### config.mk
export PLATFORM = asap7
export DESIGN_NAME = adcv_conv_sequencer
export DESIGN_NICKNAME = d
export VERILOG_FILES = /design/src/rtl/adcv_pkg.sv /design/src/rtl/adcv_avg_accum.sv /design/src/rtl/adcv_conv_sequencer.sv
export SDC_FILE = /design/constraint.sdc
export NUM_CORES = 1
export LEC_CHECK = 0
export BUFFER_PORTS_ARGS = -buffer_cell BUFx4_ASAP7_75t_R
export CORE_MARGIN = 1
export CORE_UTILIZATION = 50
export CORNER = BC
export DETAILED_ROUTE_END_ITERATION = 6
export HOLD_SLACK_MARGIN = 12.0
export PLACE_DENSITY = 0.76
export SLEW_MARGIN = 20
export SYNTH_ARGS = -nofsm -noshare
export SYNTH_HDL_FRONTEND = slang
export SYNTH_HIERARCHICAL = 1
export SYNTH_MINIMUM_KEEP_SIZE = 0
export SYNTH_SLANG_ARGS = --single-unit
### constraint.sdc
# times in ps, capacitances in fF
create_clock -name clock_i -period 870 [get_ports clock_i]
set_input_delay 174 -clock clock_i [delete_from_list [all_inputs] [get_ports clock_i]]
set_output_delay 174 -clock clock_i [all_outputs]
set_load 0.5 [all_outputs]
### src/rtl/adcv_pkg.sv
// -----------------------------------------------------------------------------
// adcv_pkg
// Shared definitions for the ramp/TDC ADC conversion sequencer:
//   - default code width, averaging depth and settle count
//   - sequencer state encoding
//   - saturation detect for raw TDC codes
// -----------------------------------------------------------------------------
package adcv_pkg;

  localparam int ADCV_CODE_BITS      = 7;
  localparam int ADCV_AVG_LOG2       = 3;
  localparam int ADCV_SETTLE_DEFAULT = 2;

  typedef enum logic [1:0] {
    ADCV_IDLE   = 2'd0,
    ADCV_SETTLE = 2'd1,
    ADCV_ACCUM  = 2'd2,
    ADCV_OUTPUT = 2'd3
  } adcv_state_e;

  // A code is saturated when it sits on either rail of a bits-wide range.
  // The code is passed zero-extended so one function serves any width <= 16.
  function automatic logic adcv_is_sat(input logic [15:0] code,
                                       input int unsigned bits);
    logic [15:0] full_scale;
    full_scale = 16'((32'd1 << bits) - 32'd1);
    return (code == 16'd0) || (code == full_scale);
  endfunction

endpackage

### src/rtl/adcv_avg_accum.sv
// -----------------------------------------------------------------------------
// adcv_avg_accum
// Running sum, sample counter and saturation flag for one averaging window.
// Ports:
//   clock_i, reset_i : clock, synchronous active-high reset
//   clear_i          : start a fresh window (priority over add_i)
//   add_i            : accumulate code_i this cycle
//   code_i           : raw code to accumulate
//   avg_o            : (sum including code_i) >> AVG_LOG2, truncated
//   sat_o            : sat flag of the window including code_i
//   done_o           : add_i is the last sample of the window
// -----------------------------------------------------------------------------
module adcv_avg_accum
  import adcv_pkg::*;
#(
  parameter int CODE_BITS = ADCV_CODE_BITS,
  parameter int AVG_LOG2  = ADCV_AVG_LOG2
) (
  input  logic                 clock_i,
  input  logic                 reset_i,
  input  logic                 clear_i,
  input  logic                 add_i,
  input  logic [CODE_BITS-1:0] code_i,
  output logic [CODE_BITS-1:0] avg_o,
  output logic                 sat_o,
  output logic                 done_o
);

  // 2^AVG_LOG2 codes of CODE_BITS each cannot exceed CODE_BITS+AVG_LOG2 bits.
  localparam int SUM_W = CODE_BITS + AVG_LOG2;
  localparam int CNT_W = AVG_LOG2 + 1;
  localparam logic [CNT_W-1:0] LAST_IDX = CNT_W'((1 << AVG_LOG2) - 1);

  logic [SUM_W-1:0] acc_q;
  logic [CNT_W-1:0] cnt_q;
  logic             sat_q;
  logic [SUM_W-1:0] sum_d;

  // Result and flag are presented including the current code so the top can
  // register them on the very strobe that completes the window.
  assign sum_d  = acc_q + SUM_W'(code_i);
  assign avg_o  = sum_d[SUM_W-1:AVG_LOG2];
  assign sat_o  = sat_q | adcv_is_sat(16'(code_i), CODE_BITS);
  assign done_o = add_i && (cnt_q == LAST_IDX);

  // NOTE: sequential state is updated with non-blocking assignments so every
  // register sees the pre-edge value of its neighbours.
  always_ff @(posedge clock_i) begin
    if (reset_i || clear_i) begin
      acc_q <= '0;
      cnt_q <= '0;
      sat_q <= 1'b0;
    end else if (add_i) begin
      acc_q <= sum_d;
      cnt_q <= cnt_q + 1'b1;
      sat_q <= sat_o;
    end
  end

endmodule

### src/rtl/adcv_conv_sequencer.sv
// -----------------------------------------------------------------------------
// adcv_conv_sequencer
// Conversion sequencer for the ramp/TDC ADC (48 MHz TDC clock domain).
// Discards SETTLE ramp periods after start, averages 2^AVG_LOG2 raw codes and
// offers the result on a valid/ready handshake; counts strobes dropped while a
// continuous-mode result waits.
// Ports:
//   clock_i, reset_i      : clock, synchronous active-high reset
//   start_i, continuous_i : conversion request, free-running mode select
//   stop_i                : leave continuous mode after the current result
//   raw_code_i/raw_valid_i: TDC code and its per-ramp strobe
//   busy_o                : not IDLE
//   result_o/result_ovr_o : averaged code, saturation seen in the window
//   result_valid_o/result_ready_i : result handshake
//   overrun_cnt_o         : dropped strobes in continuous mode, saturating
// -----------------------------------------------------------------------------
module adcv_conv_sequencer
  import adcv_pkg::*;
#(
  parameter int CODE_BITS = ADCV_CODE_BITS,
  parameter int AVG_LOG2  = ADCV_AVG_LOG2,
  parameter int SETTLE    = ADCV_SETTLE_DEFAULT
) (
  input  logic                 clock_i,
  input  logic                 reset_i,
  input  logic                 start_i,
  input  logic                 continuous_i,
  input  logic                 stop_i,
  input  logic [CODE_BITS-1:0] raw_code_i,
  input  logic                 raw_valid_i,
  output logic                 busy_o,
  output logic [CODE_BITS-1:0] result_o,
  output logic                 result_ovr_o,
  output logic                 result_valid_o,
  input  logic                 result_ready_i,
  output logic [7:0]           overrun_cnt_o
);

  localparam logic [7:0] SETTLE_LAST = 8'((SETTLE > 0) ? SETTLE - 1 : 0);

  adcv_state_e          state_q, state_d;
  logic                 cont_q, cont_d;
  logic                 busy_q, busy_d;
  logic [7:0]           settle_q, settle_d;
  logic [CODE_BITS-1:0] result_q, result_d;
  logic                 ovr_q, ovr_d;
  logic                 valid_q, valid_d;
  logic [7:0]           overrun_q, overrun_d;

  logic                 acc_clear, acc_add, acc_done, acc_sat;
  logic [CODE_BITS-1:0] acc_avg;

  adcv_avg_accum #(
    .CODE_BITS (CODE_BITS),
    .AVG_LOG2  (AVG_LOG2)
  ) u_accum (
    .clock_i (clock_i),
    .reset_i (reset_i),
    .clear_i (acc_clear),
    .add_i   (acc_add),
    .code_i  (raw_code_i),
    .avg_o   (acc_avg),
    .sat_o   (acc_sat),
    .done_o  (acc_done)
  );

  always_comb begin
    // NOTE: every signal driven here gets a default first, so no path leaves
    // it unassigned and no latch is inferred.
    state_d   = state_q;
    cont_d    = cont_q & ~stop_i;
    settle_d  = settle_q;
    result_d  = result_q;
    ovr_d     = ovr_q;
    valid_d   = valid_q;
    overrun_d = overrun_q;
    acc_clear = 1'b0;
    acc_add   = 1'b0;

    unique case (state_q)
      ADCV_IDLE: begin
        if (start_i) begin
          // start together with stop yields a single conversion
          cont_d    = continuous_i & ~stop_i;
          overrun_d = '0;
          settle_d  = '0;
          acc_clear = 1'b1;
          state_d   = (SETTLE > 0) ? ADCV_SETTLE : ADCV_ACCUM;
        end
      end
      ADCV_SETTLE: begin
        if (raw_valid_i) begin
          if (settle_q == SETTLE_LAST) state_d = ADCV_ACCUM;
          else                         settle_d = settle_q + 8'd1;
        end
      end
      ADCV_ACCUM: begin
        acc_add = raw_valid_i;
        if (acc_done) begin
          result_d = acc_avg;
          ovr_d    = acc_sat;
          valid_d  = 1'b1;
          state_d  = ADCV_OUTPUT;
        end
      end
      ADCV_OUTPUT: begin
        // Strobes here are discarded, including the handshake cycle itself.
        if (raw_valid_i && cont_q && (overrun_q != 8'hFF))
          overrun_d = overrun_q + 8'd1;
        if (valid_q && result_ready_i) begin
          valid_d = 1'b0;
          if (cont_q) begin
            acc_clear = 1'b1;
            state_d   = ADCV_ACCUM;
          end else begin
            state_d   = ADCV_IDLE;
          end
        end
      end
      default: state_d = ADCV_IDLE;
    endcase

    busy_d = (state_d != ADCV_IDLE);
  end

  always_ff @(posedge clock_i) begin
    if (reset_i) begin
      state_q   <= ADCV_IDLE;
      cont_q    <= 1'b0;
      busy_q    <= 1'b0;
      settle_q  <= '0;
      result_q  <= '0;
      ovr_q     <= 1'b0;
      valid_q   <= 1'b0;
      overrun_q <= '0;
    end else begin
      state_q   <= state_d;
      cont_q    <= cont_d;
      busy_q    <= busy_d;
      settle_q  <= settle_d;
      result_q  <= result_d;
      ovr_q     <= ovr_d;
      valid_q   <= valid_d;
      overrun_q <= overrun_d;
    end
  end

  assign busy_o         = busy_q;
  assign result_o       = result_q;
  assign result_ovr_o   = ovr_q;
  assign result_valid_o = valid_q;
  assign overrun_cnt_o  = overrun_q;

endmodule

==> metrics.md, run 1 <==
| Metric | Value |
|---|---|
| Status | completed |
| First-pass GRT wire length | 1120 um |
| Root buffer cell | BUFx2 |
| Number of hold buffers added after cts | 0 |
| # H-tree levels | 2 |
| Vias in the first global route | 2,663 |
| Post-DR wirelength/cell | 1.64 um |
| Most frequent cells in the layout | INVx1 (47), DFFHQNx1 (44), BUFx4 (31), NAND2x1 (27), OA211x2 (26) |
| Post-synthesis cell area | 40.4 um2 |
| Ys async rst share | 0 |
| CTS-repair resized insts | 0 |
| Netlist cell types | 42 |
| Accumulated negative setup slack | 0 ps |
| Post-CTS Setup Inserts | 0 |
| Congestion Overflow GR | 0 |
| FMAX | 2310 MHz |
| Leak Pwr | 28.7 nW |
| Share of cells above drive strength 1 | 0.349 |
| Post-Syn Instances | 332 |
| WP buf/inv | 3 |
| Syn Nets | 347 |
| Final Skew | 2.98 ps |
| Clk slew on worst S/H paths | 25 ps |
| CTS max path bufs | 2 |
| Slowest stage cell, crit path | OR3x1 |
| Most common cell after layout, fill and taps aside | INVx1 |
| Worst Path Required | 901 ps |
| Syn_area_per_cell | 0.122 um2 |
| # nets final | 364 |
| Num rows | 33 |
| CP top delay family | simple AND/OR/NAND/NOR gates |
| Area grow syn2layout | 8.84% |
| DRT iter0 DRCs | 48 |
| Worst-skew pair later-pin latency | 39 ps |
| Compound-Gate Fraction of Synth Area | 0.216 |
| Fin. Hold Viols | 0 |
| Placed wire-length estimate | 505 um |
| Post-synth top area share | 0.317 |
| Final Max Tran Viols | 0 |
| Post-synthesis sequential area ratio | 0.317 |
| DRC | 0 |
| Hold Crit Class | register to register |
| Simple-Gate Fraction of Synth Area | 0.308 |
| Post-synthesis xor/xnor area fraction | 0.0451 |
| Die area | 121 um2 |
| Max FO, Critical Path | 17 |
| Top cells by area, synth | DFFHQNx1 (32%), OA211x2 (7.5%), NAND2x1 (5.8%), INVx1 (5.1%), AND3x1 (4.3%) |
| Ant diodes | 0 |
| Final min period | 433 ps |
| Main combinational cell family by area after synthesis | simple AND/OR/NAND/NOR gates |
| Crit path DAT | 464 ps |
| DR pass1 iterations | 3 |
| CP endpoint kind | register |
| Layout Cells excl Fill | 413 |
| Cell chain of the critical path | BUFx4 > AND3x1 > INVx1 > OR3x1 > OR2x2 > NOR2x1 > INVx1 > OR3x1 > NAND2x1 > OA211x2 |
| # setup viols final | 0 |
| CTS buffer count | 5 |
| Chip height | 11.0 um |
| Synthesized-area fraction occupied by adder cells | 0.0148 |
| # IOs | 32 |
| Core area | 79.9 um2 |
| CTS tree | built |
| Nature of the critical path startpoint | primary input |
| GRT Overall Usage | 0.0694 |
| Crit path kind | primary input to register |
| Max_slew headroom | 0.679 |
| WL final | 679 um |
| Effective utilization at floorplan | 0.506 |
| Die Wd | 11.0 um |
| Largest net degree at the start of global routing | 22 |
| Num Clock Sinks | 44 |
| Via count | 2,823 |
| Area leader, netlist | DFFHQNx1 |
| CP max stage delay | 58 ps |
| RSZ-0062 raised after global routing | false |
| Synth warn | 33 |
| Synth Flop Type | DFFHQNx1 |
| Port buffer count | 31 |
| Placed Cells | 408 |
| Final antenna-violating net count | 0 |
| Vias per std cell | 6.84 |
| Final Wtd Congestion | 0.543 |
| Final Power | 0.000125 W |
| MaxCap Viol Count | 0 |
| Yosys reg bits | 44 |
| Max VDD drop | 0.840 mV |
| Worst-margin pin slew | 103 ps |
| Pwr dens | 2830 nW/um2 |
| Fin crit share | 0.498 |
[registers in the layout, summed over array words and instances, names as in the netlist]
name and cells:
u_accum/acc_q 10, overrun_cnt_o 8, settle_q 8, result_o 7, u_accum/cnt_q 4, state_q 2
busy_o 1, cont_q 1, result_ovr_o 1, result_valid_o 1, u_accum/sat_q 1
[Yosys cell counts, types with 4 or more instances]
| cell type | instances |
|---|---|
| INVx1 | 47 |
| DFFHQNx1 | 44 |
| NAND2x1 | 27 |
| OA211x2 | 26 |
| AND3x1 | 20 |
| NOR2x1 | 17 |
| OA21x2 | 14 |
| AND2x2 | 13 |
| BUFx2 | 13 |
| AND4x1 | 12 |
| OR3x1 | 9 |
| AO21x1 | 8 |
| AOI21x1 | 8 |
| OR2x2 | 8 |
| OR4x1 | 8 |
| AO221x1 | 5 |
| AO22x1 | 5 |
| OR5x1 | 4 |
| XNOR2x1 | 4 |
| XNOR2x2 | 4 |
[cell type report]
cell class	instances	area (um2)
fill	433	35.9
multi-input combinational	219	23.6
sequential	44	12.8
timing repair buffer	31	3.16
inverter	48	2.11
tap	66	1.92
clock buffer	5	0.365
[worst reg2reg max path, delay by kind of cell (launching register included)]
kind	cells	stage delay (ps)
compound gates	1	22
simple gates	6	201
buf+inv	3	79
flops	1	71
[kinds of logic (layout without fill, tap and decap cells)]
kind of cell / Yosys count / in the layout
AOI/OAI and AO/OA: 73 / 73
xor gates and xnor gates: 11 / 11
adders and majority gates: 4 / 4
buffers and inverters: 69 / 84
DFF: 44 / 44
and+or+nand+nor: 131 / 131
[stage by stage]
| stage | hold slack (ps) | setup WS, ps | utilization | cell area [um2] |
|---|---|---|---|---|
| final | 46.6 | 437 | 0.551 | 44.0 |
| after global routing | 47.6 | 427 | 0.551 | 44.0 |
| after CTS | 46.5 | 438 | 0.551 | 44.0 |
| after detailed placement | 45.6 | 391 | 0.546 | 43.6 |
| after global placement | 45.0 | 396 | 0.546 | 43.6 |
| after floorplan | 43.9 | 476 | - | 40.4 |
[per-layer routing]
metal / routed length, um / share of wire / vias up / global-route usage
M1: - / - / 1173 / -
M2: 273 / 0.40 / 1518 / 0.150
M3: 340 / 0.50 / 116 / 0.144
M4: 51 / 0.075 / 16 / 0.0208
M5: 14 / 0.021 / 0 / 0.0223
M6: 0 / 0 / 0 / 0
M7: 0 / 0 / - / 0
[worst paths after layout]
kind	start	end	slack, ps	cells after the start
setup / recovery	raw_valid_i	result_ovr_o	437	10
hold reg to reg	u_accum/cnt_q[1]	u_accum/cnt_q[1]	47	2
hold / removal	u_accum/cnt_q[1]	u_accum/cnt_q[1]	47	2
setup reg to reg	state_q[1]	result_ovr_o	490	10
[where the power goes]
| group | total [W] | internal, W | switching [W] |
|---|---|---|---|
| sequential | 0.0000781 | 0.0000767 | 0.00000142 |
| combinational | 0.0000159 | 0.00000708 | 0.00000878 |
| clock | 0.0000305 | 0.00000787 | 0.0000226 |
| total | 0.000125 | 0.0000916 | 0.0000328 |
Note: power is estimated with default switching activity, not from simulation.
==> run 2: changes to the inputs <==
--- a/config.mk
+++ b/config.mk
@@ -5,13 +5,14 @@
 export SDC_FILE = /design/constraint.sdc
 export NUM_CORES = 1
 export LEC_CHECK = 0
+export ABC_AREA = 1
 export BUFFER_PORTS_ARGS = -buffer_cell BUFx4_ASAP7_75t_R
 export CORE_MARGIN = 1
 export CORE_UTILIZATION = 50
 export CORNER = BC
 export DETAILED_ROUTE_END_ITERATION = 6
 export HOLD_SLACK_MARGIN = 12.0
-export PLACE_DENSITY = 0.76
+export PLACE_DENSITY = 0.79
 export SLEW_MARGIN = 20
 export SYNTH_ARGS = -nofsm -noshare
 export SYNTH_HDL_FRONTEND = slang
==> constraint.sdc (replaced) <==
# times in ps, capacitances in fF
create_clock -name clock_i -period 380 [get_ports clock_i]
set_input_delay 76 -clock clock_i [delete_from_list [all_inputs] [get_ports clock_i]]
set_output_delay 76 -clock clock_i [all_outputs]
set_load 0.5 [all_outputs]
==> run 2 against run 1 <==
  * Count of clock-buffer cells in the layout grew 2
  * Via count shrank 7.9%
  * Setup slack worse by 320 ps
  * Design area is 5.4% higher
  * Global-route usage is 0.37 points lower
  * Non-clock buffer count rose by 1
  * Sequential power is 140% higher
==> metrics.md, run 2 <==
| Metric | Value |
|---|---|
| MaxCap Viol Count | 0 (unchanged) |
| DRT iter0 DRCs | 72 (+50%) |
| Simple-Gate Fraction of Synth Area | 0.264 (-0.0443) |
| Vias in the first global route | 2,596 (-2.5%) |
| Post-DR wirelength/cell | 1.41 um (-14%) |
| Max FO, Critical Path | 12 (-5) |
| Area grow syn2layout | 12.5% |
| Hold EP | overrun_cnt_o[7] |
| Die Wd | 11.1 um (+0.82%) |
| Congestion Overflow GR | 0 (unchanged) |
| Nature of the critical path startpoint | register |
| Main combinational cell family by area after synthesis | simple AND/OR/NAND/NOR gates |
| Yosys reg bits | 44 (unchanged) |
| Core area | 80.4 um2 (+0.60%) |
| Final Skew | 3.93 ps (+0.943 ps) |
| Synth warn | 33 (unchanged) |
| Post-Syn Instances | 345 (+3.9%) |
| Count leader, synth | INVx1 |
| Syn_area_per_cell | 0.120 um2 (-1.8%) |
| Ant diodes | 0 (unchanged) |
| Final antenna-violating net count | 0 (unchanged) |
| Syn Nets | 360 (+3.7%) |
| CTS-repair resized insts | 0 (unchanged) |
| Netlist cell types | 32 (-24%) |
| RSZ-0062 raised after global routing | false |
| FMAX | 3740 MHz |
| Number of hold buffers added after cts | 0 (unchanged) |
| Synth Flop Type | DFFHQNx1 |
| Final hold slack | 37.4 ps (-9.17 ps) |
| R2R cell count | 8 (-2) |
| CTS tree | built |
| WL final | 618 um (-9.0%) |
| Vias per std cell | 5.95 (-13%) |
| GRT Overall Usage | 0.0657 (-0.00369) |
| Clk slew on worst S/H paths | 32 ps (+7 ps) |
| Min-delay src | overrun_cnt_o[7] |
| Reg2reg start | state_q[1] |
| Fin crit share | 0.704 |
| Post-synthesis cell area | 41.2 um2 (+2.0%) |
| Synthesized-area fraction occupied by adder cells | 0.00495 (-0.00984) |
| Number of flip-flops in the largest register | 10 (unchanged) |
| Pwr dens | 8590 nW/um2 (+200%) |
| First-pass GRT wire length | 1080 um (-3.6%) |
| Crit path DAT | 309 ps (-155 ps) |
| Num rows | 33 (unchanged) |
| Post-synthesis xor/xnor area fraction | 0.0562 (+0.0111) |
| Largest register by flop count | u_accum/acc_q |
| Max_slew headroom | 0.745 (+0.0663) |
| CTS max path bufs | 2 (unchanged) |
| Most frequent cells in the layout | INVx1 (58), DFFHQNx1 (44), NAND2x1 (32), OA21x2 (31), BUFx4 (31) |
| Fin. Hold Viols | 0 (unchanged) |
| Hold Crit Class | register to register |
| # nets final | 385 (+5.8%) |
| Placed wire-length estimate | 511 um (+1.1%) |
| Area leader, netlist | DFFHQNx1 |
| Worst-skew pair later-pin latency | 41 ps (+2 ps) |
| Worst-margin pin slew | 81.5 ps (-21.2 ps) |
| Hold Crit Depth | 1 (-1) |
| Status | completed |
| Crit path kind | register to register |
| Final min period | 267 ps |
| Largest net degree at the start of global routing | 15 (-32%) |
| Die area | 123 um2 (+1.6%) |
| Max VDD drop | 2.84 mV (+240%) |
| Post-CTS Setup Inserts | 0 (unchanged) |
| DR pass1 iterations | 2 (-1) |
| Worst r2r dst | result_ovr_o |
| Crit path from | state_q[1] |
| Most common cell after layout, fill and taps aside | INVx1 |
| Filler Cell Count | 418 (-3.5%) |
| Top cells by area, synth | DFFHQNx1 (31%), AOI21x1 (8.5%), OA21x2 (7.7%), NAND2x1 (6.8%), INVx1 (6.2%) |
| Worst Path Required | 421 ps (-479 ps) |
| Final Max Tran Viols | 0 (unchanged) |
| Ys async rst share | 0 (unchanged) |
| R2r setup slk | 113 ps (-377 ps) |
| # setup viols final | 0 (unchanged) |
| Effective utilization at floorplan | 0.513 (+0.00714) |
| Chip height | 11.1 um (+0.82%) |
| Post-synthesis sequential area ratio | 0.311 (-0.00628) |
| Root buffer cell | BUFx2 |
| Final Wtd Congestion | 0.520 (-4.3%) |
| # IOs | 32 (unchanged) |
| Via count | 2,601 (-7.9%) |
| Top cells by count, synth | INVx1 (58), DFFHQNx1 (44), NAND2x1 (32) |
| Leak Pwr | 30.5 nW (+6.2%) |
| Share of cells above drive strength 1 | 0.326 (-0.0226) |
| CP endpoint kind | register |
| Num Clock Sinks | 44 (unchanged) |
| Post-synth top area share | 0.311 (-0.00628) |
| Port buffer count | 31 (unchanged) |
| CTS buffer count | 5 (unchanged) |
| Compound-Gate Fraction of Synth Area | 0.262 (+0.0463) |
| # H-tree levels | 2 (unchanged) |
| DRC | 0 (unchanged) |
| Accumulated negative setup slack | 0 ps (unchanged) |
==> run 2: changes by cell type after synthesis, moves of 10 or more <==
| cell | change |
|---|---|
| OA21x2 | +17 |
| INVx1 | +11 |
| OAI21x1 | +18 |
| AND4x1 | -10 |
| OA211x2 | -24 |
| AOI21x1 | +22 |
==> run 2: worst max-delay path by stage <==
stage / endpoint / cells after the start
floorplan: result_o[0] / 7
global placement: result_o[0] / 8
detailed placement: result_o[0] / 8
CTS: result_ovr_o / 8
global route: result_ovr_o / 8
finish: result_ovr_o / 8
==> run 2: layer usage <==
layer,vias to the layer above,track usage,wire length (um)
M1,1122,-,-
M2,1390,0.149,263
M3,71,0.135,308
M4,18,0.0204,33
M5,0,0.0147,12
M6,0,0,0
M7,-,0,0
==> run 2: power breakdown <==
part           total (W)  internal, W  switching [W]
logic          0.0000781    0.0000307      0.0000474
clock network   0.000133    0.0000724      0.0000609
registers       0.000187     0.000181     0.00000609
==> run 2: cells by family after synthesis <==
kind of cell / Yosys count
buf+inv: 81
compound gates: 98
xor+xnor: 14
flops: 44
fa+ha+maj: 1
simple gates: 107
==> run 2: area by class of cell <==
cell class,count,area (um2),area share
clock buffers,7,1.04,0.0223
repair buffers,32,3.25,0.0701
well taps,66,1.92,0.0415
clock inverters,1,0.0729,0.00157
inverters,67,3.06,0.0660
flip-flops and latches,44,12.8,0.277
multi-input cells,220,24.2,0.522
==> run 2: metrics by stage <==
step,area [um2],cells,utilization,power [W],worst slack [ps]
final,46.4,437,0.577,0.000399,113
after global routing,46.4,437,0.577,0.000408,102
after CTS,46.4,437,0.577,0.000400,113
after detailed placement,45.3,429,0.564,0.000272,90.7
after global placement,45.3,429,0.564,0.000272,93.5
after floorplan,41.2,345,-,0.000263,146
==> run 2: critical path, cell delays in order, from the launching register on <==
cell and delay, ps:
DFFHQNx1 54, INVx1 22, AND3x1 22, BUFx3 22
AND3x1 26, AND3x1 22, AND3x1 39, INVx1 31
OA21x2 25
==> run 3: changes to the inputs <==
--- a/config.mk
+++ b/config.mk
@@ -5,7 +5,7 @@
 export SDC_FILE = /design/constraint.sdc
 export NUM_CORES = 1
 export LEC_CHECK = 0
-export ABC_AREA = 1
+export ABC_AREA = 0
 export BUFFER_PORTS_ARGS = -buffer_cell BUFx4_ASAP7_75t_R
 export CORE_MARGIN = 1
 export CORE_UTILIZATION = 50
==> constraint.sdc (replaced) <==
# times in ps, capacitances in fF
create_clock -name clock_i -period 240 [get_ports clock_i]
set_input_delay 48 -clock clock_i [delete_from_list [all_inputs] [get_ports clock_i]]
set_output_delay 48 -clock clock_i [all_outputs]
set_load 0.5 [all_outputs]
==> run 3 against run 2 <==
  * Clock skew decreased by 0.10 ps
  * Non-clock buffer count up 13
  * Hold slack lost 9.6 ps
  * Clock power grew 4%
  * Sequential share of layout area increased by 0.38 points
  * First-iteration DRC count grew 22%
  * Utilization fell by 0.36 points
  * Maximum frequency up 16%
  * Wire length is 13% higher
  * Register-to-register slack worse by 100 ps
==> metrics.md, run 3 (synthesis results as in run 1) <==
| Metric | Value |
|---|---|
| Status | completed |
| Vias per std cell | 6.85 (+15%) |
| Number of hold buffers added after cts | 0 (unchanged) |
| Seq pwr share | 0.580 (+0.110) |
| Min-delay src | reset_i |
| Layout Cells excl Fill | 430 (-1.6%) |
| Congestion Overflow GR | 0 (unchanged) |
| Die area | 121 um2 (-1.6%) |
| Final antenna-violating net count | 0 (unchanged) |
| FMAX | 4350 MHz (+16%) |
| Fin. Hold Viols | 0 (unchanged) |
| Hold Crit Class | primary input to register |
| Post-DR wirelength/cell | 1.62 um (+15%) |
| NetSw | 0.000127 W (+11%) |
| Vias in the first global route | 2,813 (+8.4%) |
| R2R cell count | 11 (+3) |
| Num Clock Sinks | 44 (unchanged) |
| First-pass GRT wire length | 1180 um (+9.5%) |
| WL final | 697 um (+13%) |
| Via count | 2,944 (+13%) |
| CTS max path bufs | 2 (unchanged) |
| Max_slew headroom | 0.821 (+0.0754) |
| Die Wd | 11.0 um (-0.81%) |
| Root buffer cell | BUFx2 |
| Chip height | 11.0 um (-0.81%) |
| Final Max Tran Viols | 0 (unchanged) |
| Placed wire-length estimate | 537 um (+5.2%) |
| Fin crit share | 0.959 (+0.255) |
| Most frequent cells in the layout | INVx1 (45), DFFHQNx1 (43), BUFx4 (31), OA211x2 (26), NAND2x1 (26) |
| # H-tree levels | 2 (unchanged) |
| GRT Overall Usage | 0.0733 (+0.00758) |
| Slowest stage cell, crit path | DFFHQNx2 |
| Crit path kind | register to register |
| CTS-repair resized insts | 0 (unchanged) |
| Ant diodes | 0 (unchanged) |
| Leak Pwr | 30.9 nW (+1.4%) |
| RSZ-0062 raised after global routing | false |
| Number of flip-flops in the largest register | 10 (unchanged) |
| # setup viols final | 0 (unchanged) |
| Max VDD drop | 3.20 mV (+12%) |
| P_int | 0.000356 W (+25%) |
| Post-CTS Setup Inserts | 0 (unchanged) |
| Nature of the critical path startpoint | register |
| Pwr dens | 10,600 nW/um2 (+23%) |
| Hold Crit Depth | 2 (+1) |
| Core area | 79.9 um2 (-0.60%) |
| Port buffer count | 31 (unchanged) |
| DRC | 0 (unchanged) |
| R2r setup slk | 10 ps (-103 ps) |
| Largest net degree at the start of global routing | 18 (+3) |
| Final Skew | 3.82 ps (-0.101 ps) |
| DRT iter0 DRCs | 88 (+22%) |
| Effective utilization at floorplan | 0.506 (-0.00714) |
| CP endpoint kind | register |
| Share of cells above drive strength 1 | 0.393 (+0.0667) |
| Worst Path Required | 273 ps (-148 ps) |
| # IOs | 32 (unchanged) |
| Worst-margin pin slew | 57.3 ps (-24.1 ps) |
| CTS buffer count | 5 (unchanged) |
| Largest register by flop count | u_accum/acc_q |
| Final min period | 230 ps (-37.3 ps) |
| Filler Cell Count | 437 (+4.5%) |
| CTS tree | built |
| Clk slew on worst S/H paths | 29 ps (-3 ps) |
| Comb power frac | 0.135 (-0.061) |
| # nets final | 378 (-1.8%) |
| Most common cell after layout, fill and taps aside | INVx1 |
| CP max stage delay | 51 ps (-3 ps) |
| Reg2reg start | state_q[1] |
| Clock power share | 0.285 (-0.049) |
| Crit path DAT | 263 ps (-45 ps) |
| WP buf/inv | 4 (+1) |
| Final Power | 0.000484 W (+21%) |
| Area grow syn2layout | 13.3% |
| Num rows | 33 (unchanged) |
| Switching part of the total | 0.263 (-0.0238) |
| Hold EP | result_valid_o |
| DR pass1 iterations | 3 (+1) |
| MaxCap Viol Count | 0 (unchanged) |
| Max FO, Critical Path | 17 (+5) |
| CP top delay family | simple AND/OR/NAND/NOR gates |
| Placed Cells | 422 (-1.6%) |
| Final Wtd Congestion | 0.537 (+3.3%) |
| Worst-skew pair later-pin latency | 41 ps (about the same) |
| Worst r2r dst | result_ovr_o |
| Cell chain of the critical path | INVx4 > AND3x4 > INVx4 > OR3x1 > OR2x2 > NOR2x1 > INVx1 > OR3x1 > BUFx6f > NAND2x1 > OA211x2 |
run 3: cell types whose count changed in the layout (fill, tap and decap cells not counted), sizes merged, moves of 8 or more:
cell	previous run	this run
INV	68	48
AND4	2	14
AOI21	30	8
OR4	0	8
AND3	13	22
OR3	2	10
OA21	31	14
NAND2	38	27
NOR2	33	19
OA211	2	26
OAI21	20	2
BUF	39	53
run 3: power groups by stage:
| stage | Clock (W) | Sequential (W) | Combinational, W |
|---|---|---|---|
| CTS | 0.000139 | 0.000281 | 0.0000651 |
| global route | 0.000144 | 0.000281 | 0.0000679 |
| finish | 0.000138 | 0.000281 | 0.0000651 |
| global placement | 0 | 0.000292 | 0.0000646 |
| detailed placement | 0 | 0.000292 | 0.0000650 |
| floorplan | 0 | 0.000291 | 0.0000514 |
run 3: per-layer routing:
metal  up-vias  global-route usage  wire, um
M2        1580               0.153       262
M4          24              0.0182        44
M7           -                   0         0
M5           0              0.0234        21
M6           0                   0         0
M1        1203                   -         -
M3         137               0.159       369
run 3: cell type report:
cell class | instances | area, um2 | area share
multi-input combinational | 219 | 23.8 | 0.519
timing repair buffer | 45 | 4.45 | 0.0970
tap | 66 | 1.92 | 0.0420
inverter | 48 | 2.20 | 0.0480
clock buffer | 8 | 0.627 | 0.0137
sequential | 44 | 12.8 | 0.280
run 3: how the worst max path moves through the flow:
| stage | start | end | slack, ps | cells past startpoint |
|---|---|---|---|---|
| finish | state_q[1] | result_ovr_o | 10 | 11 |
| global route | state_q[1] | result_ovr_o | 2 | 11 |
| CTS | state_q[1] | result_ovr_o | 11 | 11 |
| detailed placement | raw_valid_i | result_ovr_o | 2 | 11 |
| global placement | raw_valid_i | result_o[2] | 5 | 11 |
| floorplan | state_q[1] | result_o[1] | -24 | 13 |
run 3: metrics by stage:
step	instance area (um2)	utilization	hold WS, ps	setup slack (ps)	setup TNS [ps]
after floorplan	41.0	-	43.3	-24.0	-135
after global placement	45.2	0.566	44.1	5.29	0
after detailed placement	45.2	0.566	45.6	2.09	0
after CTS	45.8	0.574	25.5	11.0	0
after global routing	45.8	0.574	25.3	1.85	0
final	45.8	0.574	27.8	9.92	0
